$ cat config.mk
export PLATFORM = asap7
export DESIGN_NAME = if_id_queue
export DESIGN_NICKNAME = d
export VERILOG_FILES = /design/src/rtl/if_id_queue_pkg.sv /design/src/rtl/if_id_queue.sv
export SDC_FILE = /design/constraint.sdc
export NUM_CORES = 1
export LEC_CHECK = 0
export BUFFER_PORTS_ARGS = -buffer_cell BUFx2_ASAP7_75t_R
export CORE_ASPECT_RATIO = 1.75
export CORE_MARGIN = 1.2
export CORE_UTILIZATION = 53
export CORNER = WC
export CTS_BUF_LIST = BUFx4_ASAP7_75t_R BUFx8_ASAP7_75t_R
export DETAILED_ROUTE_END_ITERATION = 10
export PLACE_DENSITY = 0.8
export SYNTH_ARGS = -nofsm -noshare
export SYNTH_HDL_FRONTEND = slang
export SYNTH_SLANG_ARGS = --single-unit
$ cat constraint.sdc
# times in ps, capacitances in fF
create_clock -name clk -period 330 [get_ports clk]
set_clock_uncertainty 15 [all_clocks]
set_input_delay 33 -clock clk [delete_from_list [all_inputs] [get_ports clk]]
set_output_delay 33 -clock clk [all_outputs]
set_load 2 [all_outputs]
$ cat src/rtl/if_id_queue_pkg.sv
// Shared fetch/decode definitions for the pipeline.
// Bus widths, enable levels and reset words used by several stages.
package if_id_queue_pkg;

  localparam int InstAddrBus = 32;
  localparam int InstBus     = 32;
  localparam int IfIdDepth   = 2;

  localparam logic ChipEnable  = 1'b1;
  localparam logic ChipDisable = 1'b0;

  localparam logic [InstAddrBus-1:0] ZeroWord = '0;
  localparam logic [InstBus-1:0]     NopInst  = 32'h0000_0000;

  typedef struct packed {
    logic [InstAddrBus-1:0] pc;
    logic [InstBus-1:0]     inst;
  } if_id_t;

endpackage

$ cat src/rtl/if_id_queue.sv
// Fetch-to-decode FIFO stage holding {pc, inst} pairs.
// Registered-count backpressure; flush empties the queue in one cycle.
module if_id_queue
  import if_id_queue_pkg::*;
#(
  parameter int DEPTH = IfIdDepth,
  parameter int AW    = InstAddrBus,
  parameter int DW    = InstBus
) (
  input  logic                       clk,
  input  logic                       rst_n,
  input  logic                       if_ce,
  input  logic [AW-1:0]              if_pc,
  input  logic [DW-1:0]              if_inst,
  output logic                       if_ready,
  input  logic                       flush,
  input  logic                       id_ready,
  output logic                       id_valid,
  output logic [AW-1:0]              id_pc,
  output logic [DW-1:0]              id_inst,
  output logic [$clog2(DEPTH):0]     count
);

  localparam int PW = $clog2(DEPTH);
  localparam int CW = PW + 1;
  localparam logic [CW-1:0] FULL = CW'(DEPTH);

  logic [AW-1:0] pc_mem   [DEPTH];
  logic [DW-1:0] inst_mem [DEPTH];

  logic [PW-1:0] wr_ptr;
  logic [PW-1:0] rd_ptr;
  logic          push;
  logic          pop;

  assign if_ready = (count < FULL);
  assign id_valid = (count != '0);

  assign push = (if_ce == ChipEnable) && if_ready && !flush;
  assign pop  = id_valid && id_ready && !flush;

  // Empty queue presents a NOP at address zero to decode.
  assign id_pc   = id_valid ? pc_mem[rd_ptr]   : ZeroWord[AW-1:0];
  assign id_inst = id_valid ? inst_mem[rd_ptr] : NopInst[DW-1:0];

  always_ff @(posedge clk) begin
    if (push) begin
      pc_mem[wr_ptr]   <= if_pc;
      inst_mem[wr_ptr] <= if_inst;
    end
  end

  always_ff @(posedge clk or negedge rst_n) begin
    if (!rst_n) begin
      wr_ptr <= '0;
      rd_ptr <= '0;
      count  <= '0;
    end else if (flush) begin
      wr_ptr <= '0;
      rd_ptr <= '0;
      count  <= '0;
    end else begin
      if (push) wr_ptr <= wr_ptr + 1'b1;
      if (pop)  rd_ptr <= rd_ptr + 1'b1;
      unique case ({push, pop})
        2'b10:   count <= count + 1'b1;
        2'b01:   count <= count - 1'b1;
        default: count <= count;
      endcase
    end
  end

endmodule

$ cat asap7_excerpts/config.mk
# Excerpt of asap7/config.mk
# A value set with ?= is a default, which the design's own settings replace.
export DONT_USE_CELLS          = *x1p*_ASAP7* *xp*_ASAP7*
export DONT_USE_CELLS          += SDF* ICG*
export IO_PLACER_H             ?= M4
export IO_PLACER_V             ?= M5
export MIN_ROUTING_LAYER       ?= M2
export MIN_CLK_ROUTING_LAYER   ?= M4
export MAX_ROUTING_LAYER       ?= M7
$ cat asap7_excerpts/tech.lef
# Excerpt of asap7/lef/asap7_tech_1x_201209.lef
LAYER M2
  TYPE ROUTING ;
  DIRECTION HORIZONTAL ;
  WIDTH 0.018 ;
  PITCH 0.045 0.036 ;
END M2
LAYER M3
  TYPE ROUTING ;
  DIRECTION VERTICAL ;
  PITCH 0.036 ;
  WIDTH 0.018 ;
END M3
LAYER M4
  TYPE ROUTING ;
  DIRECTION HORIZONTAL ;
  PITCH 0.048 ;
  WIDTH 0.024 ;
END M4
LAYER M5
  TYPE ROUTING ;
  DIRECTION VERTICAL ;
  PITCH 0.048 ;
  WIDTH 0.024 ;
END M5
LAYER M6
  TYPE ROUTING ;
  DIRECTION HORIZONTAL ;
  PITCH 0.064 ;
  WIDTH 0.032 ;
END M6
LAYER M7
  TYPE ROUTING ;
  DIRECTION VERTICAL ;
  PITCH 0.064 ;
  WIDTH 0.032 ;
  TYPE ROUTING ;
  DIRECTION VERTICAL ;
END M7
# Excerpt of asap7/lef/asap7sc7p5t_28_R_1x_220121a.lef
SITE asap7sc7p5t
  CLASS CORE ;
  SIZE 0.054 BY 0.270 ;
END asap7sc7p5t
$ cat asap7_excerpts/setRC.tcl
# Excerpt of asap7/setRC.tcl
# Resistance in kohm and capacitance in fF, per um of wire. Final timing uses extracted values instead.
set_layer_rc -layer M2 -resistance 4.62311E-02 -capacitance 1.84542E-01
set_layer_rc -layer M3 -resistance 3.63251E-02 -capacitance 1.53955E-01
set_layer_rc -layer M4 -resistance 2.03083E-02 -capacitance 1.89434E-01
set_layer_rc -layer M5 -resistance 1.93005E-02 -capacitance 1.71593E-01
set_layer_rc -layer M6 -resistance 1.18619E-02 -capacitance 1.76146E-01
set_layer_rc -layer M7 -resistance 1.25311E-02 -capacitance 1.47030E-01
set_wire_rc -signal -resistance 3.23151E-02 -capacitance 1.73323E-01
set_wire_rc -clock -resistance 5.13971E-02 -capacitance 1.44549E-01
$ cat asap7_excerpts/cells.lib
/* Parts of the Liberty data used for synthesis and timing (excerpt, values as in the source).
   Cells: for some kinds of gate, the type with the most instances after synthesis of the first run.
   It also covers part of the worst setup path after synthesis of the first run. Some of that path's
   arcs have their delay table, in full. Of an arc's conditions, only those that set its delay on
   the path are kept. Further tables are examples, with their first few index points only. Units and
   nominal conditions, the same in each file, are given once. Other cells, attributes and tables are
   omitted. */
/* asap7/lib/NLDM/asap7sc7p5t_INVBUF_RVT_SS_nldm_220122.lib.gz */
library (asap7sc7p5t_INVBUF_RVT_SS_nldm_211120) {
  delay_model : table_lookup;
  capacitive_load_unit (1,ff);
  leakage_power_unit : "1pW";
  time_unit : "1ps";
  voltage_unit : "1V";
  input_threshold_pct_fall : 50;
  input_threshold_pct_rise : 50;
  nom_temperature : 100;
  nom_voltage : 0.63;
  output_threshold_pct_fall : 50;
  output_threshold_pct_rise : 50;
  slew_lower_threshold_pct_fall : 10;
  slew_lower_threshold_pct_rise : 10;
  slew_upper_threshold_pct_fall : 90;
  slew_upper_threshold_pct_rise : 90;
  operating_conditions (PVT_0P63V_100C) {
    process : 1;
    temperature : 100;
    voltage : 0.63;
  }
  cell (BUFx2_ASAP7_75t_R) {
    area : 0.0729;
    leakage_power () {
      value : 1885.9;
    }
    pin (Y) {
      direction : output;
      function : "A";
    }
    pin (A) {
      direction : input;
      capacitance : 0.5065;
      rise_capacitance : 0.5065;
      fall_capacitance : 0.506375;
    }
  }
  cell (INVx1_ASAP7_75t_R) {
    area : 0.04374;
    leakage_power () {
      value : 707.158;
    }
    pin (Y) {
      direction : output;
      function : "!A";
    }
    pin (A) {
      direction : input;
      capacitance : 0.578766;
      rise_capacitance : 0.578766;
      fall_capacitance : 0.578112;
    }
  }
}
/* asap7/lib/NLDM/asap7sc7p5t_OA_RVT_SS_nldm_211120.lib.gz */
library (asap7sc7p5t_OA_RVT_SS_nldm_211120) {
  lu_table_template (delay_template_7x7_x1) {
    variable_1 : input_net_transition;
    variable_2 : total_output_net_capacitance;
  }
  power_lut_template (power_template_7x7_x1) {
    variable_1 : input_transition_time;
    variable_2 : total_output_net_capacitance;
  }
  cell (OA211x2_ASAP7_75t_R) {
    area : 0.11664;
    pin (Y) {
      direction : output;
      function : "(A1 * B * C) + (A2 * B * C)";
      timing () {
        related_pin : "B";
        timing_sense : positive_unate;
        timing_type : combinational;
        when : "(A1 * !A2 * C)";
        cell_rise (delay_template_7x7_x1) {
          index_1 ("5, 10, 20, 40, 80, 160, 320");
          index_2 ("1.44, 2.88, 5.76, 11.52, 23.04, 46.08, 92.16");
          values ( \
            "38.8606, 45.3558, 56.3004, 75.8177, 113.157, 187.057, 334.455", \
            "40.259, 46.7814, 57.7156, 77.2451, 114.58, 188.487, 335.882", \
            "42.9015, 49.4173, 60.3467, 79.8734, 117.222, 191.123, 338.524", \
            "48.0849, 54.5806, 65.5004, 85.0264, 122.377, 196.284, 343.685", \
            "56.939, 63.5229, 74.5486, 94.1304, 131.513, 205.408, 352.821", \
            "69.511, 76.3504, 87.5727, 107.378, 145.106, 218.968, 366.325", \
            "85.0829, 92.5913, 104.281, 124.368, 161.913, 236.003, 383.517" \
          );
        }
      }
    }
    pin (A1) {
      direction : input;
      capacitance : 0.452518;
      rise_capacitance : 0.450054;
      fall_capacitance : 0.452518;
    }
    pin (A2) {
      direction : input;
      capacitance : 0.481403;
      rise_capacitance : 0.481403;
      fall_capacitance : 0.480953;
    }
    pin (B) {
      direction : input;
      capacitance : 0.364942;
      rise_capacitance : 0.364942;
      fall_capacitance : 0.359935;
    }
    pin (C) {
      direction : input;
      capacitance : 0.375156;
      rise_capacitance : 0.375156;
      fall_capacitance : 0.368269;
    }
  }
  cell (OA21x2_ASAP7_75t_R) {
    area : 0.10206;
    leakage_power () {
      value : 2495.68;
    }
    pin (Y) {
      direction : output;
      function : "(A1 * B) + (A2 * B)";
      internal_power () {
        related_pin : "B";
        when : "(!A1 * A2)";
        rise_power (power_template_7x7_x1) {
          index_1 ("5, 10");
          index_2 ("1.44, 2.88, 5.76");
          values ( \
            "0.137654, 0.143701, 0.149335", \
            "0.135728, 0.141562, 0.147293" \
          );
        }
      }
    }
    pin (A1) {
      direction : input;
      capacitance : 0.513005;
      rise_capacitance : 0.508331;
      fall_capacitance : 0.513005;
    }
    pin (A2) {
      direction : input;
      capacitance : 0.542924;
      rise_capacitance : 0.542924;
      fall_capacitance : 0.542145;
    }
    pin (B) {
      direction : input;
      capacitance : 0.531608;
      rise_capacitance : 0.531608;
      fall_capacitance : 0.525547;
    }
  }
}
/* asap7/lib/NLDM/asap7sc7p5t_SEQ_RVT_SS_nldm_220123.lib */
library (asap7sc7p5t_SEQ_RVT_SS_nldm_220123) {
  lu_table_template (delay_template_7x7) {
    variable_1 : input_net_transition;
    variable_2 : total_output_net_capacitance;
  }
  power_lut_template (passive_power_template_7x1) {
    variable_1 : input_transition_time;
  }
  cell (DFFASRHQNx1_ASAP7_75t_R) {
    area : 0.37908;
    pin (QN) {
      direction : output;
      function : "IQN";
      timing () {
        related_pin : "CLK";
        timing_sense : non_unate;
        timing_type : rising_edge;
        cell_fall (delay_template_7x7) {
          index_1 ("5, 10, 20, 40, 80, 160, 320");
          index_2 ("0.72, 1.44, 2.88, 5.76, 11.52, 23.04, 46.08");
          values ( \
            "80.3453, 89.6984, 103.894, 124.444, 157.11, 215.258, 327.35", \
            "82.1774, 91.5516, 105.75, 126.286, 158.988, 217.08, 329.112", \
            "85.879, 95.2297, 109.433, 129.978, 162.66, 220.817, 332.963", \
            "92.7843, 102.134, 116.347, 136.878, 169.595, 227.733, 339.94", \
            "103.8, 113.186, 127.4, 147.952, 180.674, 238.76, 350.848", \
            "119.48, 128.851, 143.06, 163.615, 196.357, 254.443, 366.515", \
            "141.763, 151.05, 165.217, 185.76, 218.484, 276.574, 388.898" \
          );
        }
      }
    }
    pin (CLK) {
      direction : input;
      capacitance : 0.433982;
      rise_capacitance : 0.433982;
      fall_capacitance : 0.433396;
    }
    pin (D) {
      direction : input;
      capacitance : 0.527811;
      rise_capacitance : 0.527811;
      fall_capacitance : 0.521693;
    }
    pin (RESETN) {
      direction : input;
      capacitance : 0.704025;
      rise_capacitance : 0.704025;
      fall_capacitance : 0.701066;
    }
    pin (SETN) {
      direction : input;
      capacitance : 1.02641;
      rise_capacitance : 1.02641;
      fall_capacitance : 1.0259;
    }
    ff (IQN,IQNN) {
      clear : "!SETN";
      clocked_on : "CLK";
      next_state : "!D";
      preset : "!RESETN";
    }
  }
  cell (DFFHQNx1_ASAP7_75t_R) {
    area : 0.2916;
    leakage_power () {
      value : 3148.24;
    }
    pin (QN) {
      direction : output;
      function : "IQN";
    }
    pin (CLK) {
      direction : input;
      capacitance : 0.446638;
      rise_capacitance : 0.446567;
      fall_capacitance : 0.446638;
      internal_power () {
        when : "(!D * !QN)";
        fall_power (passive_power_template_7x1) {
          index_1 ("5, 10, 20");
          values ( \
            "0.451302, 0.449199, 0.445102" \
          );
        }
      }
    }
    pin (D) {
      direction : input;
      capacitance : 0.524726;
      rise_capacitance : 0.524726;
      fall_capacitance : 0.518657;
    }
    ff (IQN,IQNN) {
      clocked_on : "CLK";
      next_state : "!D";
    }
  }
}
# The excerpt's cells in the synthesized netlist of the first run
[synth_cell_usage] lib_cell="INVx1" n=131 total_area_um2=5.730
[synth_cell_usage] lib_cell="DFFHQNx1" n=128 total_area_um2=37.325
[synth_cell_usage] lib_cell="BUFx2" n=85 total_area_um2=6.196
[synth_cell_usage] lib_cell="OA21x2" n=66 total_area_um2=6.736
[synth_cell_usage] lib_cell="OA211x2" n=64 total_area_um2=7.465
[synth_cell_usage] lib_cell="DFFASRHQNx1" n=4 total_area_um2=1.516
[synth_cell_usage] lib_cell="types not in the excerpt (21)" n=331 total_area_um2=34.307
[synth_cell_usage] lib_cell="all cells" n=809 total_area_um2=99.275

# Slew, load and delay along the worst setup path after synthesis of the first run
# Ideal clock, no wire load.
[synth_launch] path_type="register to output" launch_clock_arrival_ps=0.0
[synth_arcs] lib_cell="DFFASRHQNx1" pins="CLK -> QN" edges="rise -> fall" input_slew_ps=0.0 load_fF=7.20 cell_delay_ps=130.8
[synth_arcs] lib_cell="NAND2x1" pins="A -> Y" edges="fall -> rise" input_slew_ps=100.0 load_fF=2.64 cell_delay_ps=59.1
[synth_arcs] lib_cell="BUFx6f" pins="A -> Y" edges="rise -> rise" input_slew_ps=67.8 load_fF=5.57 cell_delay_ps=42.7
[synth_arcs] lib_cell="BUFx4f" pins="A -> Y" edges="rise -> rise" input_slew_ps=21.3 load_fF=3.65 cell_delay_ps=30.6
[synth_arcs] lib_cell="OA211x2" pins="B -> Y" edges="rise -> rise" input_slew_ps=19.2 load_fF=0.51 cell_delay_ps=38.5
[synth_arcs] lib_cell="BUFx2" pins="A -> Y" edges="rise -> rise" input_slew_ps=16.2 load_fF=2.00 cell_delay_ps=30.6
[synth_path_end] t_arrival_ps=332.3 t_required_ps=282.0 slack_ps=-50.3

==> results by group, run 1 <==
Worst setup path
  – WP data required: 282 ps
  – Crit Path Max Fanout: 7
  – Cell mode on critical path: BUFx6f
  – CP Buf/Inv Count: 3
  – Kind of critical path: flip-flop to primary output
  – CP endpoint kind: primary output
  – Worst path cell trace: BUFx6f > BUFx6f > NAND2x1 > OA211x2 > BUFx2
  – CP peak stage delay: roughly 100 ps
  – Reg2Reg Depth: 8
  – Delay-heaviest family, CP: buffers and inverters
  – Startpoint Class: flip-flop
  – Stages on worst setup path: 5
  – Critical Path AT: 415 ps
  – Slowest stage cell, crit path: DFFASRHQNx1

Status
  – Failing checks: setup timing
  – Status: finished, violations left

Timing
  – Final min period: 463 ps
  – Tcrit/Tclk final: 140%
  – Hold WS: 7.86 ps
  – Final slew viol count: 0
  – Slew headroom: between 40 and 50%
  – Final setup fails: 198
  – Unrepaired setup endpoints after global routing: true
  – Maximum clock rate: around 2200 MHz
  – Final worst slack: -133 ps
  – Endpoints failing hold: 0
  – Worst Tran Pin Value: 173 ps

Routing
  – Drt pass-1 iters: 4
  – Post-route ant nets: 0
  – Drt drc: 0
  – Drt wl/cell: 2.32 microns
  – Total Routed Length: 2820 microns
  – Vias after detailed routing: 8530
  – Iter 0 DRT Violations: 199
  – Vias/cell: around 7

Floorplanning
  – Die W: 12.7 microns
  – # IOs: 137
  – Core area: 183 sq um
  – Row cnt: 66
  – Initial Utilization: 54.3%
  – Die height: 20.5 microns
  – Area of the die: 261 sq um

CTS
  – Clock root buffer: BUFx4
  – CTS clock-pin slew for the worst setup and hold paths: 27 ps
  – CTS sink count: about 130
  – Num CTS Buffers: 17
  – CTS tree: done
  – Worst skew pair latency: around 110 ps
  – CTS HTree Levels: 4
  – Max Root-Sink Buffers: 2

Final layout
  – Nets@finish: approximately 1100
  – Filler cell count: 759
  – Share of cells above drive strength 1: 54.9%
  – ANT cells: 0
  – Layout area overhead: 39.1%
  – Reg area: 38.8 sq um
  – Final Util: 75.5%
  – Area of the multi-input gates: 41.8 sq um

Yosys
  – Top FF cell, synth: DFFHQNx1
  – Mapped cell area: between 90 and 100 sq um
  – Synth cell count leaders: INVx1 (131), DFFHQNx1 (128), BUFx2 (85), OA21x2 (66), NAND2x1 (65)
  – Number of synthesized register bits: 132
  – Largest cells by area after synthesis: DFFHQNx1 (38%), OA211x2 (7.5%), OA21x2 (6.8%)
  – Synth top area share: 37.6%
  – Seq/Total Area, Yosys: between 30% and 40%
  – Synthesized instance count: between 800 and 900
  – Post-synth top area cell: DFFHQNx1
  – Post-synth cell types: 27
  – Synthesized area per cell: about 0.12 sq um
  – Count leader, synth: INVx1
  – Ys async rst share: 3.03%
  – Ys Warns: 1

Min path
  – Hold WC Path Type: input pin to flip-flop
  – Worst Hold Depth: 5

Global routing
  – First-pass GRT wire length: 4080 microns
  – Largest net degree at the start of global routing: 44
  – Vias in the first global route: 8110
  – Grt total ovfl: 0
  – Gr usage total: 12.4%

Flow run
  – Max-cap check violation count: 0

Place
  – Routability cong.: between 0.5 and 0.6
  – Post-DP HPWL: 1380 microns
  – Port buffer count: ~140

Pwr
  – Total power: 0.00136 W
  – Max VDD drop: 0.00449 V
  – Pleak: 2080 nW
  – Cell Pwr Density: 9850 mW/mm^2
## layout by cell type (no fill, tap or decap), types with 6 or more instances in the layout
master	n
INVx4	6
BUFx3	6
BUFx2	236
AO21x1	42
OA21x2	66
OR4x1	64
OA211x2	64
BUFx12f	44
DFFHQNx1	128
BUFx8	16
BUFx6f	86
NAND2x1	47
INVx1	129
NAND2x2	19
AND4x1	64
AO21x2	23
## power by group
part | leakage, nW | switching [W] | total, W | internal (W)
Clock | 77.1 | 0.000162 | 0.000317 | 0.000155
Combinational | 1590 | 0.000192 | 0.000450 | 0.000257
Sequential | 406 | 0.0000485 | 0.000593 | 0.000544
## what timing repair did
action,CTS,global route
endpoints found under the setup margin,197,198
pin swaps,98,76
hold endpoints to repair,135,0
hold buffers,142,0
cloned,37,2
setup buffers,23,11
gates resized for setup,247,66
## routing by layer
layer,track usage [%],share of wire [%],wire length (microns),up-vias
M3,29.5,57,1600,678
M5,3.87,3.8,107,2
M4,2.96,10,288,126
M6,0,0,0,2
M2,23.1,29,819,4519
M1,-,-,-,3203
M7,0,0.035,1,-
## path summary, 6_finish.rpt
kind,startpoint,slack (ps),to
min in group asynchronous,rst_n,13,count[0]
max in group asynchronous,rst_n,261,count[1]
worst max register to register,count[1],-81,pc_mem[1][1]
worst max-delay path,rd_ptr,-133,id_inst[3]
worst min-delay path,if_inst[17],8,inst_mem[0][17]
worst min register to register,inst_mem[1][14],84,inst_mem[1][14]
## registers in the layout, summed over array words and instances (netlist names)
name      cells
inst_mem     64
rd_ptr        1
count         2
pc_mem       64
wr_ptr        1
## final cells by class
class,instances,area share [%]
Clock buffer,18,2.17
Clock inverter,14,1.08
Inverter,132,4.25
Multi-Input combinational cell,403,30.3
Sequential cell,132,28.1
Tap cell,132,2.79
Tie cell,4,0.127
Timing Repair Buffer,379,31.2
## cells by family after synthesis
family	synth area share, %
buf+inv	19.9
xor+xnor	0.162
other cells	0.0441
simple gates	19.9
flops	39.1
compound gates	20.8
## tightest hold or removal path: stages
cell    delay, ps
BUFx2          23
BUFx2          26
BUFx2          28
AND4x1         24
AO21x1         26
## per-stage QoR
step	cell area [sq um]	instances	TNS, ps	setup WS [ps]
floorplan	100	812	-6151	-47.1
global placement	104	977	-2784	-28.2
detailed placement	104	977	-3655	-32.0
CTS	135	1211	-15298	-132
global route	138	1214	-18769	-146
finish	138	1214	-17120	-133
Note: power is estimated with default switching activity, not from simulation.
==> inputs of run 2 (changes only) <==
==> constraint.sdc (replaced) <==
# times in ps, capacitances in fF
create_clock -name clk -period 330 [get_ports clk]
set_clock_uncertainty 15 [all_clocks]
set_input_delay 16.5 -clock clk [delete_from_list [all_inputs] [get_ports clk]]
set_output_delay 16.5 -clock clk [all_outputs]
set_load 2 [all_outputs]
==> run 2 against run 1 <==
Against the previous run:
- the flow still finishes with violations (setup timing)
- sequential power shrank 0.7%
- register-to-register slack lost 16 ps
- critical path depth is the same
- first-iteration DRC count shrank 14%
- final area shrank 2.8%
- power shrank 1.6%
- largest cell class is now multi-input combinational cells
- largest power group unchanged
==> results by group, run 2 (synthesis results as in run 1) <==
Status
  – Status: finished, violations left (unchanged)
  – Failing checks: setup timing (unchanged)

Global routing
  – Grt total ovfl: 0 (unchanged)
  – First-pass GRT wire length: 3930 microns (was 4080 microns)
  – Largest net degree at the start of global routing: 58 (was 44)
  – Vias in the first global route: 8042 (was 8110)
  – Gr usage total: 11.7% (was 12.4%)

Routing
  – Drt pass-1 iters: 4 (unchanged)
  – Drt drc: 0 (unchanged)
  – Vias after detailed routing: 8557 (was 8530)
  – DR WL M4: 267 microns (was 288 microns)
  – Top sig layer: M5 (was M7)
  – Total Routed Length: 2650 microns (was 2820 microns)
  – Iter 0 DRT Violations: 171 (was 199)
  – M3 WL: 1460 microns (was 1600 microns)
  – Drt wl/cell: 2.11 microns (was 2.32 microns)
  – Vias/cell: 6.82 (was 7.03)
  – Post-route ant nets: 0 (unchanged)
  – M2 Wirelength: 825 microns (was 819 microns)

Floorplanning
  – Core area: 183 sq um (unchanged)
  – Die height: 20.5 microns (unchanged)
  – Die W: 12.7 microns (unchanged)
  – Initial Utilization: 54.3% (unchanged)
  – Area of the die: 261 sq um (unchanged)
  – # IOs: 137 (unchanged)
  – Row cnt: 66 (unchanged)

Pwr
  – Clock Power Share: 24.0% (was 23.3%)
  – Pint: 0.000954 W (was 0.000956 W)
  – Sw frac: 28.6% (was 29.6%)
  – Total power: 0.00134 W (was 0.00136 W)
  – Reg power frac: 44.0% (was 43.6%)
  – Pleak: 1860 nW (was 2080 nW)
  – Gate power share: 32.0% (was 33.1%)
  – Max VDD drop: 0.00465 V (was 0.00449 V)
  – Cell Pwr Density: 9970 mW/mm^2 (was 9850 mW/mm^2)
  – Psw: 0.000383 W (was 0.000402 W)

Flow run
  – Max-cap check violation count: 0 (unchanged)

Worst setup path
  – Reg2Reg Depth: 9 (was 8)
  – Crit Path Max Fanout: 40 (was 7)
  – Crit path launch: count[1] (was rd_ptr)
  – Reg-to-Reg Start: count[1] (unchanged)
  – Critical Path AT: 427 ps (was 415 ps)
  – WP data required: 299 ps (was 282 ps)
  – Startpoint Class: flip-flop (unchanged)
  – CP endpoint kind: primary output (unchanged)
  – Reg2Reg Setup Slack: -97 ps (was -81 ps)
  – Worst reg2reg path endpoint: inst_mem[0][0] (was pc_mem[1][1])
  – Kind of critical path: flip-flop to primary output (unchanged)

Timing
  – Final min period: 458 ps (was 463 ps)
  – Slew headroom: 50.6% (was 46.0%)
  – Tcrit/Tclk final: 139% (was 140%)
  – Final setup fails: 200 (was 198)
  – Final worst slack: -128 ps (was -133 ps)
  – Endpoints failing hold: 0 (unchanged)
  – Final slew viol count: 0 (unchanged)
  – Maximum clock rate: 2180 MHz (was 2160 MHz)
  – Unrepaired setup endpoints after global routing: true (unchanged)
  – Worst Tran Pin Value: 158 ps (was 173 ps)

Min path
  – Hold_sp: if_ce (was if_inst[17])
  – Hold WC Path Type: input pin to flip-flop (unchanged)
  – Worst Hold Depth: 6 (was 5)
  – Hold EP: count[0] (was inst_mem[0][17])

Place
  – Post-DP HPWL: 1390 microns (was 1380 microns)
  – Routability cong.: 0.544 (was 0.521)
  – Port buffer count: 136 (unchanged)
  – Dpl cell area: 103 sq um (was 104 sq um)

Final layout
  – Final Util: 73.4% (was 75.5%)
  – Filler cell count: 758 (was 759)
  – Commonest non-fill, non-tap cell in the layout: BUFx2 (unchanged)
  – Layout area overhead: 35.3% (was 39.1%)
  – ANT cells: 0 (unchanged)
  – Top Registers: inst_mem x64, pc_mem x64, count x2 (unchanged)
  – Nets@finish: 1178 (was 1138)
  – Most frequent cells in the layout: BUFx2 (307), INVx1 (129), DFFHQNx1 (128), BUFx6f (75), OA21x2 (66) (was BUFx2 (236), INVx1 (129), DFFHQNx1 (128), BUFx6f (86), OA21x2 (66))
  – Share of cells above drive strength 1: 54.8% (was 54.9%)
  – Final instance area: 134 sq um (was 138 sq um)

CTS
  – CTS clock-pin slew for the worst setup and hold paths: 25 ps (was 27 ps)
  – Worst skew pair latency: 115 ps (was 114 ps)
  – CTS sink count: 132 (unchanged)
  – CTS HTree Levels: 4 (unchanged)
  – CTS tree: done (unchanged)
  – Clock root buffer: BUFx4 (unchanged)
  – Max Root-Sink Buffers: 2 (unchanged)
  – Num CTS Buffers: 17 (unchanged)
[run 2: power groups by stage]
| stage | clock (W) | combinational (W) | sequential, W |
|---|---|---|---|
| floorplan | 0 | 0.000307 | 0.000596 |
| global placement | 0 | 0.000333 | 0.000599 |
| detailed placement | 0 | 0.000335 | 0.000600 |
| CTS | 0.000320 | 0.000397 | 0.000588 |
| global route | 0.000333 | 0.000447 | 0.000594 |
| finish | 0.000321 | 0.000429 | 0.000589 |
[run 2: layout make-up]
type                            instances  area (sq um)  area share [%]
Tap cell                              132          3.85            2.87
Tie cell                                4         0.175           0.130
Sequential cell                       132          38.8            28.9
Clock buffer                           20          3.43            2.55
Timing Repair Buffer                  419          40.4            30.1
Clock inverter                         12         0.962           0.717
Inverter                              132          5.86            4.36
Multi-Input combinational cell        403          40.8            30.4
[run 2: per-layer routing]
| metal | global-route usage (%) | vias to the layer above |
|---|---|---|
| M1 | - | 3283 |
| M2 | 22.9 | 4520 |
| M3 | 26.8 | 637 |
| M4 | 3.02 | 117 |
| M5 | 3.63 | 0 |
| M6 | 0 | 0 |
| M7 | 0 | - |
[run 2: through the flow]
step                setup WS (ps)  instances  setup TNS, ps  hold slack [ps]
floorplan                   -40.9        812          -5154            -26.7
global placement            -6.52        974           -361            -1.38
detailed placement          -13.3        974           -953            -1.08
CTS                          -122       1242         -12504             2.23
global route                 -141       1254         -20173             4.93
finish                       -128       1254         -18045             11.9
[run 2: worst max-delay path by stage]
stage	endpoint	slack [ps]	cells after the start
final	id_pc[24]	-128	5
after detailed placement	pc_mem[0][5]	-13	5
after floorplan	rd_ptr	-41	5
after CTS	id_inst[14]	-122	5
after global routing	id_pc[24]	-141	5
after global placement	pc_mem[0][10]	-7	5
[run 2: what timing repair did]
action | in CTS | in global routing
setup buffers | 18 | 11
endpoints found under the setup margin | 184 | 200
cloned | 13 | 2
pin swaps | 6 | 12
hold endpoints to repair | 135 | 0
gates resized for setup | 93 | 95
hold buffers | 205 | 0
[run 2: critical path: stages, from the launching register on]
cell,delay (ps)
DFFASRHQNx1,97
BUFx6f,35
NAND2x2,21
BUFx12f,38
OA211x2,74
BUFx6f,30
==> inputs of run 3 (changes only) <==
--- a/config.mk
+++ b/config.mk
@@ -13,6 +13,7 @@
 export CTS_BUF_LIST = BUFx4_ASAP7_75t_R BUFx8_ASAP7_75t_R
 export DETAILED_ROUTE_END_ITERATION = 10
 export PLACE_DENSITY = 0.8
+export SKIP_CTS_REPAIR_TIMING = 1
 export SYNTH_ARGS = -nofsm -noshare
 export SYNTH_HDL_FRONTEND = slang
 export SYNTH_SLANG_ARGS = --single-unit
==> constraint.sdc (replaced) <==
# times in ps, capacitances in fF
create_clock -name clk -period 330 [get_ports clk]
set_clock_uncertainty 15 [all_clocks]
set_input_delay 66 -clock clk [delete_from_list [all_inputs] [get_ports clk]]
set_output_delay 66 -clock clk [all_outputs]
set_load 2 [all_outputs]
==> run 3 against run 2 <==
Against the previous run:
- the run still ends with setup timing unresolved
- sequential share of layout area grew 0.97 points
- critical path depth grew 1
- sequential power is essentially flat
- die area is the same
- via count shrank 5.6%
- final cell count shrank 9.2%
- clock-buffer cell count shrank 1
- critical path type unchanged
- largest power group unchanged
==> results by group, run 3 (synthesis results as in run 1) <==
CTS
  – Num CTS Buffers: 17 (unchanged)
  – CTS clock-pin slew for the worst setup and hold paths: 26 ps (was 25 ps)
  – Max Root-Sink Buffers: 2 (unchanged)
  – Worst skew pair latency: 113 ps (was 115 ps)
  – Clock root buffer: BUFx4 (unchanged)
  – CTS tree: done (unchanged)
  – CTS sink count: 132 (unchanged)
  – CTS HTree Levels: 4 (unchanged)

Final layout
  – Top Registers: inst_mem x64, pc_mem x64, count x2 (unchanged)
  – Most frequent cells in the layout: BUFx2 (149), INVx1 (129), DFFHQNx1 (128), BUFx6f (90), OA21x2 (66) (was BUFx2 (307), INVx1 (129), DFFHQNx1 (128), BUFx6f (75), OA21x2 (66))
  – Nets@finish: 1064 (was 1178)
  – Commonest non-fill, non-tap cell in the layout: BUFx2 (unchanged)
  – Fin cells: 1139 (was 1254)
  – Final Util: 71.1% (was 73.4%)
  – ANT cells: 0 (unchanged)
  – Share of cells above drive strength 1: 50.7% (was 54.8%)
  – Filler cell count: 818 (was 758)
  – Layout area overhead: 30.9% (was 35.3%)

Place
  – Port buffer count: 136 (unchanged)
  – Post-DP HPWL: 1400 microns (was 1390 microns)
  – Pre-CTS setup slack: -47.1 ps (was -13.3 ps)
  – Routability cong.: 0.537 (was 0.544)
  – Placed cells: 984 (was 974)

Worst setup path
  – Startpoint Class: flip-flop (unchanged)
  – WP data required: 249 ps (was 299 ps)
  – Kind of critical path: flip-flop to primary output (unchanged)
  – Worst path cell trace: BUFx6f > BUFx12f > BUFx6f > NAND2x1 > OA211x2 > BUFx3 (was BUFx6f > NAND2x2 > BUFx12f > OA211x2 > BUFx6f)
  – Cell mode on critical path: BUFx6f (unchanged)
  – Critical Path AT: 420 ps (was 427 ps)
  – Reg-to-Reg Start: count[1] (unchanged)
  – CP endpoint kind: primary output (unchanged)
  – Slowest stage cell, crit path: DFFASRHQNx1 (unchanged)
  – CP peak stage delay: 96 ps (was 97 ps)
  – Crit Path Max Fanout: 7 (was 40)
  – Crit path launch: rd_ptr (was count[1])

Floorplanning
  – Area of the die: 261 sq um (unchanged)
  – Die height: 20.5 microns (unchanged)
  – Row cnt: 66 (unchanged)
  – Initial Utilization: 54.3% (unchanged)
  – Die W: 12.7 microns (unchanged)
  – # IOs: 137 (unchanged)
  – Core area: 183 sq um (unchanged)

Pwr
  – Pleak: 1910 nW (was 1860 nW)
  – Gate power share: 32.4% (was 32.0%)
  – Psw: 0.000381 W (was 0.000383 W)
  – Reg power frac: 44.6% (was 44.0%)
  – Sw frac: 28.8% (was 28.6%)
  – Pint: 0.000943 W (was 0.000954 W)
  – Cell Pwr Density: 10200 mW/mm^2 (was 9970 mW/mm^2)
  – Clock Power Share: 23.0% (was 24.0%)
  – Max VDD drop: 0.00575 V (was 0.00465 V)

Routing
  – Iter 0 DRT Violations: 197 (was 171)
  – Vias/cell: 7.09 (was 6.82)
  – Total Routed Length: 2600 microns (was 2650 microns)
  – Drt pass-1 iters: 4 (unchanged)
  – M3 WL: 1440 microns (was 1460 microns)
  – M2 Wirelength: 826 microns (was 825 microns)
  – DR WL M4: 236 microns (was 267 microns)
  – Vias after detailed routing: 8077 (was 8557)
  – Post-route ant nets: 0 (unchanged)
  – Drt wl/cell: 2.28 microns (was 2.11 microns)
  – Drt drc: 0 (unchanged)

Global routing
  – M3 Use GR: 21.4% (was 26.8%)
  – Grt total ovfl: 0 (unchanged)
  – M4 usage: 2.73% (was 3.02%)
  – Busiest grt layer: M3 (unchanged)
  – M2 GRT Util: 18.9% (was 22.9%)
  – Vias in the first global route: 6895 (was 8042)
  – Largest net degree at the start of global routing: 44 (was 58)
  – First-pass GRT wire length: 3280 microns (was 3930 microns)
  – Gr usage total: 9.69% (was 11.7%)

Timing
  – Unrepaired setup endpoints after global routing: true (unchanged)
  – Final min period: 501 ps (was 458 ps)
  – Endpoints failing hold: 0 (unchanged)
  – Hold WS: 15.0 ps (was 11.9 ps)
  – Slew headroom: 48.4% (was 50.6%)
  – Final slew viol count: 0 (unchanged)
  – Tcrit/Tclk final: 152% (was 139%)
  – Maximum clock rate: 2000 MHz (was 2180 MHz)
  – Final worst slack: -171 ps (was -128 ps)
  – Final setup fails: 200 (unchanged)
  – Total Neg Setup Slack: -23102 ps (was -18045 ps)
  – Worst Tran Pin Value: 165 ps (was 158 ps)

Status
  – Failing checks: setup timing (unchanged)
  – Status: finished, violations left (unchanged)

Min path
  – Hold WC Path Type: input pin to flip-flop (unchanged)
  – Hold_sp: if_inst[11] (was if_ce)

Flow run
  – Max-cap check violation count: 0 (unchanged)
[run 3: worst max-delay path, delay by kind of cell, from the launching register on]
kind,cells,cell delay [ps]
compound gates,1,60
buf+inv,4,134
simple gates,1,15
flops,1,96
[run 3: cell type report]
type                    instances  area [sq um]  area share [%]
multi-input cells             403          41.4            31.8
flip-flops and latches        132          38.8            29.9
repair buffers                305          35.7            27.5
inverters                     132          5.86            4.51
well taps                     132          3.85            2.96
clock buffers                  19          3.11            2.39
clock inverters                12          1.02           0.786
tie cells                       4         0.175           0.135
[run 3: stage by stage]
stage                     area [sq um]  power [W]
after floorplan                    100   0.000904
after global placement             104   0.000934
after detailed placement           104   0.000938
after CTS                          108    0.00123
after global routing               130    0.00136
final                              130    0.00133
[run 3: final timing paths]
check                      slack [ps]               to  cells past startpoint
hold reg to reg                    86  inst_mem[1][26]                      2
hold / removal                     15  inst_mem[0][11]                      4
setup reg to reg                 -138    pc_mem[0][21]                      9
setup / recovery                 -171        id_pc[21]                      6
max in group asynchronous         251           rd_ptr                      5
min in group asynchronous          24         count[1]                      5
[run 3: power groups by stage]
stage | Sequential [W] | Combinational (W) | Clock [W]
2_1_floorplan | 0.000596 | 0.000308 | 0
3_3_place_gp | 0.000600 | 0.000334 | 0
3_5_place_dp | 0.000601 | 0.000336 | 0
4_1_cts | 0.000589 | 0.000339 | 0.000306
5_1_grt | 0.000597 | 0.000448 | 0.000318
6_report | 0.000592 | 0.000429 | 0.000305
[run 3: layer usage]
metal  up-vias  part of all wire (%)
M1        3054                     -
M2        4324                    32
M3         588                    55
M4         111                   9.1
M5           0                   3.7
M6           0                     0
M7           -                     0
